$ cat src/rtl/pe_mode_mac.sv
// Mode-selectable systolic MAC processing element (weight-stationary or output-stationary).
// Optional macro PE_SATURATE_EN: clamp WS sums and OS accumulation instead of wrapping.
module pe_mode_mac #(
    parameter int OPERAND_WIDTH    = 8,
    parameter int ACCUMULATE_WIDTH = 16
) (
    input  logic                               clk_i,
    input  logic                               reset,
    input  logic                               start_i,
    input  logic                               mode_i,
    input  logic                               stop_i,
    input  logic                               w_load_i,
    input  logic                               drain_i,
    input  logic                               valid_i,
    input  logic signed [OPERAND_WIDTH-1:0]    A_in,
    input  logic signed [OPERAND_WIDTH-1:0]    B_in,
    input  logic signed [ACCUMULATE_WIDTH-1:0] Partial_Sum_in,
    output logic signed [OPERAND_WIDTH-1:0]    A_out,
    output logic signed [OPERAND_WIDTH-1:0]    B_out,
    output logic signed [ACCUMULATE_WIDTH-1:0] Partial_Sum_out,
    output logic                               valid_o,
    output logic [1:0]                         state_o,
    output logic                               ovf_o
);

    localparam int PW = 2 * OPERAND_WIDTH;
    localparam int AW = ACCUMULATE_WIDTH;
    localparam logic signed [AW-1:0] SUM_MAX = {1'b0, {(AW-1){1'b1}}};
    localparam logic signed [AW-1:0] SUM_MIN = {1'b1, {(AW-1){1'b0}}};

    typedef enum logic [1:0] {
        ST_IDLE    = 2'd0,
        ST_WS_LOAD = 2'd1,
        ST_WS_RUN  = 2'd2,
        ST_OS_RUN  = 2'd3
    } state_t;

    state_t                state_reg, state_next;
    logic signed [OPERAND_WIDTH-1:0] weight_reg, weight_next;
    logic signed [AW-1:0]  acc_reg, acc_next;
    logic                  ovf_reg, ovf_next;
    logic signed [AW-1:0]  ps_reg, ps_next;
    logic                  valid_reg, valid_next;
    logic signed [OPERAND_WIDTH-1:0] a_reg, b_reg;

    logic signed [PW-1:0]  ws_prod, os_prod;
    logic signed [AW-1:0]  ws_prod_ext, os_prod_ext;
    logic [AW:0]           ws_add, os_add;

    assign ws_prod     = A_in * weight_reg;
    assign os_prod     = A_in * B_in;
    assign ws_prod_ext = AW'(ws_prod);
    assign os_prod_ext = AW'(os_prod);

    // Returns {overflow, sum}; overflow when both addends share a sign the result lacks.
    function automatic logic [AW:0] add_chk(input logic signed [AW-1:0] a,
                                            input logic signed [AW-1:0] b);
        logic signed [AW-1:0] s;
        logic                 ov;
        s  = a + b;
        ov = (a[AW-1] == b[AW-1]) && (s[AW-1] != a[AW-1]);
`ifdef PE_SATURATE_EN
        if (ov) begin
            s = a[AW-1] ? SUM_MIN : SUM_MAX;
        end
`endif
        return {ov, s};
    endfunction

    assign ws_add = add_chk(Partial_Sum_in, ws_prod_ext);
    assign os_add = add_chk(acc_reg, os_prod_ext);

    always_comb begin
        state_next  = state_reg;
        weight_next = weight_reg;
        acc_next    = acc_reg;
        ovf_next    = ovf_reg;
        ps_next     = Partial_Sum_in;
        valid_next  = 1'b0;

        case (state_reg)
            ST_IDLE: begin
                if (drain_i) begin
                    ps_next  = acc_reg;
                    acc_next = '0;
                end
                if (start_i) begin
                    acc_next   = '0;
                    ovf_next   = 1'b0;
                    state_next = mode_i ? ST_OS_RUN : ST_WS_LOAD;
                end
            end
            ST_WS_LOAD: begin
                if (stop_i) begin
                    state_next = ST_IDLE;
                end else if (w_load_i) begin
                    weight_next = B_in;
                    state_next  = ST_WS_RUN;
                end
            end
            ST_WS_RUN: begin
                valid_next = valid_i;
                if (valid_i) begin
                    ps_next = ws_add[AW-1:0];
                    if (ws_add[AW]) ovf_next = 1'b1;
                end
                if (stop_i) state_next = ST_IDLE;
            end
            ST_OS_RUN: begin
                valid_next = valid_i;
                if (drain_i) begin
                    // Drain emits the pre-update value; a coincident product seeds the new sum.
                    ps_next  = acc_reg;
                    acc_next = valid_i ? os_prod_ext : '0;
                end else if (valid_i) begin
                    acc_next = os_add[AW-1:0];
                    if (os_add[AW]) ovf_next = 1'b1;
                end
                if (stop_i) state_next = ST_IDLE;
            end
            default: state_next = ST_IDLE;
        endcase
    end

    always_ff @(posedge clk_i) begin
        if (reset) begin
            state_reg  <= ST_IDLE;
            weight_reg <= '0;
            acc_reg    <= '0;
            ovf_reg    <= 1'b0;
            ps_reg     <= '0;
            valid_reg  <= 1'b0;
            a_reg      <= '0;
            b_reg      <= '0;
        end else begin
            state_reg  <= state_next;
            weight_reg <= weight_next;
            acc_reg    <= acc_next;
            ovf_reg    <= ovf_next;
            ps_reg     <= ps_next;
            valid_reg  <= valid_next;
            a_reg      <= A_in;
            b_reg      <= B_in;
        end
    end

    assign A_out           = a_reg;
    assign B_out           = b_reg;
    assign Partial_Sum_out = ps_reg;
    assign valid_o         = valid_reg;
    assign state_o         = state_reg;
    assign ovf_o           = ovf_reg;

endmodule

$ cat config.mk
export PLATFORM = asap7
export DESIGN_NAME = pe_mode_mac
export DESIGN_NICKNAME = d
export VERILOG_FILES = /design/src/rtl/pe_mode_mac.sv
export SDC_FILE = /design/constraint.sdc
export NUM_CORES = 1
export LEC_CHECK = 0
export ABC_AREA = 1
export BUFFER_PORTS_ARGS = -buffer_cell BUFx2_ASAP7_75t_R
export CORE_AREA = 0.5 0.5 15.6 15.8
export CORNER = TC
export CTS_CLUSTER_SIZE = 10
export DETAILED_ROUTE_END_ITERATION = 8
export DIE_AREA = 0 0 16.1 16.3
export PLACE_DENSITY = 0.81
export SLEW_MARGIN = 20
export SYNTH_ARGS = -nofsm -noshare
export SYNTH_HDL_FRONTEND = slang
export SYNTH_SLANG_ARGS = --single-unit
$ cat constraint.sdc
# times in ps, capacitances in fF
create_clock -name clk_i -period 1270 [get_ports clk_i]
set_input_delay 254 -clock clk_i [delete_from_list [all_inputs] [get_ports clk_i]]
set_output_delay 254 -clock clk_i [all_outputs]
set_load 5 [all_outputs]
==> impl_metrics.prom, run 1 <==
# TYPE chip_impl_metric gauge
chip_impl_metric{name="power.static_leakage",unit="nW"} 117
chip_impl_info{name="synth_comb_area_leader",value="simple AND/OR/NAND/NOR gates"} 1
chip_impl_metric{name="m4_wire_length",unit="µm"} 272
chip_impl_metric{name="cp_num_buf_inv",unit=""} 6
chip_impl_metric{name="clock_sink_total",unit=""} 60
chip_impl_metric{name="detailroute.via_count",unit=""} 9143
chip_impl_metric{name="timing_worst_slew_pin_value",unit="ps"} 238
chip_impl_metric{name="floorplan.rows",unit=""} 56
chip_impl_metric{name="groute.usage.overall",unit="%"} 11.8
chip_impl_metric{name="synth-seq-cells",unit=""} 60
chip_impl_metric{name="grt_max_degree",unit=""} 33
chip_impl_info{name="synth_area_leaders",value="FAx1_ASAP7_75t_R, DFFHQNx1_ASAP7_75t_R, INVx1_ASAP7_75t_R"} 1
chip_impl_info{name="hold_class",value="flop to flop"} 1
chip_impl_metric{name="synthArstFlopShare",unit="%"} 0
chip_impl_metric{name="number_of_buffers_inserted_by_hold_repair_at_cts",unit=""} 0
chip_impl_metric{name="syn_area",unit="µm²"} 135
chip_impl_info{name="start_kind",value="input pin"} 1
chip_impl_info{name="run_status",value="completed"} 1
chip_impl_metric{name="drive_above_1_share",unit="%"} 27.5
chip_impl_metric{name="synth_xor_xnor_area_share",unit="%"} 11.4
chip_impl_metric{name="synthSimpleGateAreaFrac",unit="%"} 26.8
chip_impl_metric{name="detail_route.first_pass.iterations",unit=""} 4
chip_impl_info{name="tritoncts",value="built"} 1
chip_impl_metric{name="grt_overflow",unit=""} 0
chip_impl_metric{name="synthesis.yosys.warnings",unit=""} 1
chip_impl_info{name="cp_top_family",value="adder cells"} 1
chip_impl_metric{name="m3RoutedLength",unit="mm"} 1.23
chip_impl_metric{name="syn-num-nets",unit=""} 1388
chip_impl_info{name="unrepaired_setup_endpoints_after_global_routing",value="false"} 1
chip_impl_metric{name="timing.final.max_slew_violations",unit=""} 0
chip_impl_info{name="ctsRootBufferMaster",value="BUFx4_ASAP7_75t_R"} 1
chip_impl_metric{name="dr_drc_count",unit=""} 0
chip_impl_metric{name="portBuffers",unit=""} 75
chip_impl_metric{name="drtAntennaViolNets",unit=""} 0
chip_impl_metric{name="antenna_cells_inserted",unit=""} 0
chip_impl_metric{name="detail_route.vias_per_cell",unit=""} 6.58
chip_impl_metric{name="slowest_stage_delay_on_critical_path",unit="ps"} 123
chip_impl_metric{name="area_growth",unit="%"} 5.33
chip_impl_metric{name="die_h",unit="µm"} 16.3
chip_impl_metric{name="synth-adder-area-share",unit="%"} 17.6
chip_impl_metric{name="post_cts_resized",unit=""} 0
chip_impl_info{name="yosysTopAreaCell",value="FAx1_ASAP7_75t_R"} 1
chip_impl_metric{name="ioPinCount",unit=""} 76
chip_impl_metric{name="worstSkewPairLatency",unit="ps"} 65
chip_impl_metric{name="synth_cells",unit=""} 1235
chip_impl_metric{name="finalSetupViolations",unit=""} 0
chip_impl_metric{name="drt-m2-wl",unit="µm"} 892
chip_impl_metric{name="cts.repair_timing.setup_buffer_count",unit=""} 0
chip_impl_metric{name="period_minus_slack",unit="ps"} 990
chip_impl_metric{name="maxCapViolations",unit=""} 0
chip_impl_metric{name="postRouteWirelength",unit="mm"} 2.43
chip_impl_metric{name="crit_required",unit="ps"} 1316
chip_impl_metric{name="routedWlPerCell",unit="µm"} 1.75
chip_impl_metric{name="finalPower",unit="µW"} 530
chip_impl_info{name="mostFrequentLayoutCell",value="INVx1_ASAP7_75t_R"} 1
chip_impl_info{name="critPathCaptureType",value="flop"} 1
chip_impl_metric{name="cts_buffer_depth",unit=""} 2
chip_impl_metric{name="worst-endpoint-arrival",unit="ps"} 1036
chip_impl_metric{name="synth_cell_type_count",unit=""} 38
chip_impl_metric{name="totalNegativeSetupSlack",unit="ps"} 0
chip_impl_metric{name="place_congestion",unit=""} 0.626
chip_impl_metric{name="vias_in_the_first_global_route",unit=""} 8689
chip_impl_metric{name="critical_path.max_fanout",unit=""} 15
chip_impl_info{name="synth_top_flop_cell",value="DFFHQNx1_ASAP7_75t_R"} 1
chip_impl_metric{name="ir_drop",unit="mV"} 1.97
chip_impl_metric{name="timing.final.crit_share",unit="%"} 78.0
chip_impl_metric{name="floorplan.die.width",unit="µm"} 16.1
chip_impl_metric{name="achievable-frequency",unit="MHz"} 1010
chip_impl_metric{name="fp.dieArea",unit="µm²"} 262
chip_impl_metric{name="synth_top_cell_area_share",unit="%"} 17.1
chip_impl_metric{name="slew_headroom",unit="%"} 25.7
chip_impl_info{name="most_frequent_cells_in_the_layout",value="INVx1_ASAP7_75t_R, NOR2x1_ASAP7_75t_R, NAND2x1_ASAP7_75t_R, FAx1_ASAP7_75t_R, AND2x2_ASAP7_75t_R"} 1
chip_impl_metric{name="power-per-cell-area",unit="nW/µm²"} 3730
chip_impl_info{name="crit_path_top_delay_cell",value="FAx1_ASAP7_75t_R"} 1
chip_impl_metric{name="initialDrtViolationCount",unit=""} 277
chip_impl_metric{name="start_util",unit="%"} 59.4
chip_impl_metric{name="synth_compound_area_share",unit="%"} 18.6
chip_impl_metric{name="cts-buffers-inserted",unit=""} 9
chip_impl_metric{name="design.core.area",unit="µm²"} 227
chip_impl_metric{name="hold_violations",unit=""} 0
chip_impl_metric{name="syn_area_per_cell",unit="µm²"} 0.109
chip_impl_metric{name="synth_sequential_area_ratio",unit="%"} 13.0
chip_impl_metric{name="fin_nets",unit=""} 1426
chip_impl_info{name="path_cells",value="BUFx2 -> INVx1 -> NOR2x1 -> XOR2x2 -> AO32x1 -> FAx1 -> INVx1 -> FAx1 -> INVx1 -> FAx1 -> INVx1 -> FAx1 -> FAx1 -> INVx1 -> MAJx2 -> OAI21x1 -> NAND2x1 -> AOI21x1 -> NAND2x2 -> NAND2x2 -> NAND2x1 -> XNOR2x1 -> OAI21x1 -> AOI21x1"} 1
chip_impl_metric{name="finalClockSkew",unit="ps"} 4.07
chip_impl_metric{name="place.detailed.hpwl",unit="mm"} 2.08
chip_impl_metric{name="clock_tree.htree_level_count",unit=""} 3
chip_impl_info{name="path_class",value="input pin to flop"} 1
chip_impl_metric{name="clk_pin_slew_worst_paths",unit="ps"} 23
chip_impl_metric{name="grt_pass1_wl",unit="mm"} 4.07
[per-layer routing]
layer	vias to the layer above	GRT usage [%]
M7	-	0
M6	0	0
M5	2	1.53
M4	36	2.66
M3	576	24.2
M2	5008	29.1
M1	3521	-
[logic make-up after synthesis]
| group | after synthesis |
|---|---|
| adders and majority gates | 118 |
| buffers and inverters | 345 |
| AOI/OAI and AO/OA | 224 |
| and+or+nand+nor | 393 |
| DFF | 60 |
| xor gates and xnor gates | 95 |
[Yosys cell counts (3+ instances only)]
library cell	number
OR2x2_ASAP7_75t_R	4
INVx1_ASAP7_75t_R	295
DFFHQNx1_ASAP7_75t_R	60
OA21x2_ASAP7_75t_R	38
OA211x2_ASAP7_75t_R	15
NOR2x1_ASAP7_75t_R	139
XNOR2x1_ASAP7_75t_R	4
OAI21x1_ASAP7_75t_R	49
BUFx2_ASAP7_75t_R	36
XOR2x2_ASAP7_75t_R	73
AND2x4_ASAP7_75t_R	4
NAND2x1_ASAP7_75t_R	113
NAND3x1_ASAP7_75t_R	7
AO32x1_ASAP7_75t_R	7
AOI22x1_ASAP7_75t_R	3
BUFx6f_ASAP7_75t_R	4
XOR2x1_ASAP7_75t_R	4
OR3x1_ASAP7_75t_R	9
NOR2x2_ASAP7_75t_R	6
BUFx3_ASAP7_75t_R	5
AND2x2_ASAP7_75t_R	91
XNOR2x2_ASAP7_75t_R	14
MAJx2_ASAP7_75t_R	5
AO21x1_ASAP7_75t_R	38
AO221x1_ASAP7_75t_R	4
AO22x1_ASAP7_75t_R	10
FAx1_ASAP7_75t_R	113
AOI21x1_ASAP7_75t_R	55
AND3x1_ASAP7_75t_R	10
NAND2x2_ASAP7_75t_R	8
[power by group]
group / internal [mW] / switching (mW)
clock network: 0.0377 / 0.0216
logic: 0.168 / 0.235
registers: 0.0640 / 0.00414
total: 0.270 / 0.261
[final timing paths]
kind,start,end,slack (ps),cells after the start
max reg2reg,weight_reg[2],Partial_Sum_out[15],439,21
max,A_in[2],Partial_Sum_out[15],280,24
min reg2reg,ovf_o,ovf_o,57,1
min,ovf_o,ovf_o,57,1
[metrics by stage]
step                      std cells  utilization [%]  setup WS (ps)  cell area [µm²]  hold slack [ps]
after global routing           1389             62.6            245              142             57.6
after CTS                      1389             62.6            278              142             56.9
after detailed placement       1374             61.5            205              140             56.9
final                          1389             62.6            280              142             56.9
after global placement         1374             61.5            217              140             55.9
after floorplan                1235                -            276              135             51.5
[layout make-up]
cell class	count	area (µm²)
tap	112	3.27
clock buffer	15	2.43
timing repair buffer	75	5.47
inverter	297	13.1
multi-input combinational	830	100
fill	1224	85.0
sequential	60	17.5
No activity file was read; power rests on OpenSTA's default activity.
==> run 2: changes to the inputs <==
clock period = 975 ps   (was 1270 ps; I/O delays follow)
==> impl_metrics.prom, run 2 (same netlist as run 1, synthesis figures left out) <==
# TYPE chip_impl_metric gauge
chip_impl_metric{name="achievable-frequency",unit="MHz"} 1110
chip_impl_info{name="unrepaired_setup_endpoints_after_global_routing",value="false"} 1
chip_impl_metric{name="ioPinCount",unit=""} 76
chip_impl_metric{name="hold_ws",unit="ps"} 55.2
chip_impl_metric{name="rr_worst_depth",unit=""} 20
chip_impl_metric{name="timing.final.crit_share",unit="%"} 92.4
chip_impl_metric{name="number_of_buffers_inserted_by_hold_repair_at_cts",unit=""} 0
chip_impl_metric{name="power.static_leakage",unit="nW"} 118
chip_impl_metric{name="critical_path.max_fanout",unit=""} 12
chip_impl_metric{name="clk_pin_slew_worst_paths",unit="ps"} 23
chip_impl_metric{name="cts-buffers-inserted",unit=""} 9
chip_impl_info{name="start_kind",value="input pin"} 1
chip_impl_metric{name="worstHoldPathCells",unit=""} 1
chip_impl_info{name="tritoncts",value="built"} 1
chip_impl_metric{name="antenna_cells_inserted",unit=""} 0
chip_impl_metric{name="worst-endpoint-arrival",unit="ps"} 951
chip_impl_metric{name="grt_max_degree",unit=""} 33
chip_impl_info{name="mostFrequentLayoutCell",value="INVx1_ASAP7_75t_R"} 1
chip_impl_metric{name="critical_path_depth",unit=""} 24
chip_impl_metric{name="maxCapViolations",unit=""} 0
chip_impl_info{name="critical-path-top-cell-by-count",value="INVx1_ASAP7_75t_R"} 1
chip_impl_metric{name="slew_headroom",unit="%"} 27.6
chip_impl_metric{name="fp.dieArea",unit="µm²"} 262
chip_impl_metric{name="routedWlPerCell",unit="µm"} 1.71
chip_impl_metric{name="cts.repair_timing.setup_buffer_count",unit=""} 0
chip_impl_metric{name="initialDrtViolationCount",unit=""} 200
chip_impl_metric{name="cts_buffer_depth",unit=""} 2
chip_impl_metric{name="grt_pass1_wl",unit="mm"} 4.01
chip_impl_metric{name="clock_sink_total",unit=""} 60
chip_impl_metric{name="groute.usage.overall",unit="%"} 11.6
chip_impl_metric{name="totalNegativeSetupSlack",unit="ps"} 0
chip_impl_info{name="most_frequent_cells_in_the_layout",value="INVx1_ASAP7_75t_R, NOR2x1_ASAP7_75t_R, NAND2x1_ASAP7_75t_R, FAx1_ASAP7_75t_R, AND2x2_ASAP7_75t_R"} 1
chip_impl_metric{name="finalSetupViolations",unit=""} 0
chip_impl_metric{name="grt_overflow",unit=""} 0
chip_impl_metric{name="post_cts_resized",unit=""} 0
chip_impl_info{name="crit_path_top_delay_cell",value="FAx1_ASAP7_75t_R"} 1
chip_impl_metric{name="timing_worst_slew_pin_value",unit="ps"} 232
chip_impl_metric{name="period_minus_slack",unit="ps"} 901
chip_impl_metric{name="finalPower",unit="µW"} 689
chip_impl_metric{name="clock_tree.htree_level_count",unit=""} 3
chip_impl_metric{name="design.core.area",unit="µm²"} 227
chip_impl_metric{name="crit_required",unit="ps"} 1025
chip_impl_metric{name="die_h",unit="µm"} 16.3
chip_impl_metric{name="vias_in_the_first_global_route",unit=""} 8555
chip_impl_metric{name="detailroute.via_count",unit=""} 9192
chip_impl_metric{name="start_util",unit="%"} 59.4
chip_impl_info{name="cp_top_family",value="adder cells"} 1
chip_impl_metric{name="hold_violations",unit=""} 0
chip_impl_metric{name="fin_nets",unit=""} 1437
chip_impl_metric{name="floorplan.rows",unit=""} 56
chip_impl_metric{name="timing.final.max_slew_violations",unit=""} 0
chip_impl_metric{name="floorplan.die.width",unit="µm"} 16.1
chip_impl_metric{name="drtAntennaViolNets",unit=""} 0
chip_impl_metric{name="drive_above_1_share",unit="%"} 28.1
chip_impl_metric{name="place_congestion",unit=""} 0.620
chip_impl_metric{name="detail_route.first_pass.iterations",unit=""} 4
chip_impl_metric{name="finalClockSkew",unit="ps"} 4.18
chip_impl_metric{name="portBuffers",unit=""} 75
chip_impl_metric{name="area_growth",unit="%"} 5.93
chip_impl_metric{name="dr_drc_count",unit=""} 0
chip_impl_metric{name="detail_route.vias_per_cell",unit=""} 6.57
chip_impl_metric{name="power-per-cell-area",unit="nW/µm²"} 4820
chip_impl_metric{name="ir_drop",unit="mV"} 2.55
chip_impl_metric{name="slowest_stage_delay_on_critical_path",unit="ps"} 148
chip_impl_metric{name="place.detailed.hpwl",unit="mm"} 2.07
chip_impl_info{name="path_class",value="input pin to flop"} 1
chip_impl_info{name="path_cells",value="BUFx2 -> INVx1 -> NOR2x1 -> FAx1 -> INVx1 -> FAx1 -> INVx1 -> FAx1 -> INVx1 -> FAx1 -> NAND2x2 -> INVx1 -> AOI21x1 -> AOI21x1 -> OAI21x1 -> XOR2x2 -> NAND2x1 -> AOI21x1 -> NAND2x2 -> NAND2x2 -> NAND2x1 -> XNOR2x1 -> OAI21x1 -> AOI21x1"} 1
chip_impl_metric{name="drt-m2-wl",unit="µm"} 877
chip_impl_metric{name="cp_num_buf_inv",unit=""} 6
chip_impl_info{name="run_status",value="completed"} 1
chip_impl_metric{name="m4_wire_length",unit="µm"} 284
chip_impl_metric{name="worstSkewPairLatency",unit="ps"} 65
chip_impl_metric{name="postRouteWirelength",unit="mm"} 2.40
chip_impl_info{name="critPathCaptureType",value="flop"} 1
chip_impl_info{name="hold_class",value="flop to flop"} 1
chip_impl_metric{name="m3RoutedLength",unit="mm"} 1.21
chip_impl_info{name="ctsRootBufferMaster",value="BUFx4_ASAP7_75t_R"} 1
[run 2: per-layer routing]
layer / vias up / track usage, % / share of wire, %
M3: 590 / 23.5 / 50
M4: 41 / 2.85 / 12
M1: 3538 / - / -
M6: 0 / 0 / 0
M7: - / 0 / 0
M2: 5023 / 28.7 / 37
M5: 0 / 1.70 / 1.3
[run 2: worst reg2reg max path: stages, from the launching register on]
cell and delay (ps):
DFFHQNx1_ASAP7_75t_R 88, INVx1_ASAP7_75t_R 52, NAND2x1_ASAP7_75t_R 24, FAx1_ASAP7_75t_R 68, XOR2x2_ASAP7_75t_R 48, FAx1_ASAP7_75t_R 36, INVx1_ASAP7_75t_R 19, FAx1_ASAP7_75t_R 103
INVx1_ASAP7_75t_R 25, FAx1_ASAP7_75t_R 76, FAx1_ASAP7_75t_R 57, INVx1_ASAP7_75t_R 19, MAJx2_ASAP7_75t_R 32, OAI21x1_ASAP7_75t_R 20, NAND2x1_ASAP7_75t_R 13, AOI21x1_ASAP7_75t_R 21
NAND2x2_ASAP7_75t_R 18, NAND2x2_ASAP7_75t_R 14, XNOR2x1_ASAP7_75t_R 22, OA21x2_ASAP7_75t_R 23, OA21x2_ASAP7_75t_R 21
[run 2: path summary, 6_finish.rpt]
kind                      start             endpoint  slack (ps)
setup / recovery        A_in[3]  Partial_Sum_out[15]          74
hold / removal            ovf_o                ovf_o          55
setup reg to reg  weight_reg[2]  Partial_Sum_out[13]         163
hold reg to reg           ovf_o                ovf_o          55
[run 2: area by class of cell]
type	count	area (µm²)
multi-input combinational	830	100
fill	1216	84.2
sequential	60	17.5
inverter	297	13.1
timing repair buffer	86	6.49
tap	112	3.27
clock buffer	14	2.14
clock inverter	1	0.0729
[run 2: through the flow]
step | cell area [µm²] | util (%) | worst slack (ps) | cells
finish | 143 | 62.9 | 74.1 | 1400
global route | 143 | 62.9 | 33.6 | 1400
CTS | 143 | 62.9 | 73.4 | 1400
detailed placement | 141 | 61.9 | 6.33 | 1385
global placement | 141 | 61.9 | 17.4 | 1385
floorplan | 135 | - | 40.4 | 1235
[run 2: report_power, final]
part | switching, mW | internal (mW)
clock | 0.0285 | 0.0429
combinational | 0.307 | 0.221
sequential | 0.00546 | 0.0834
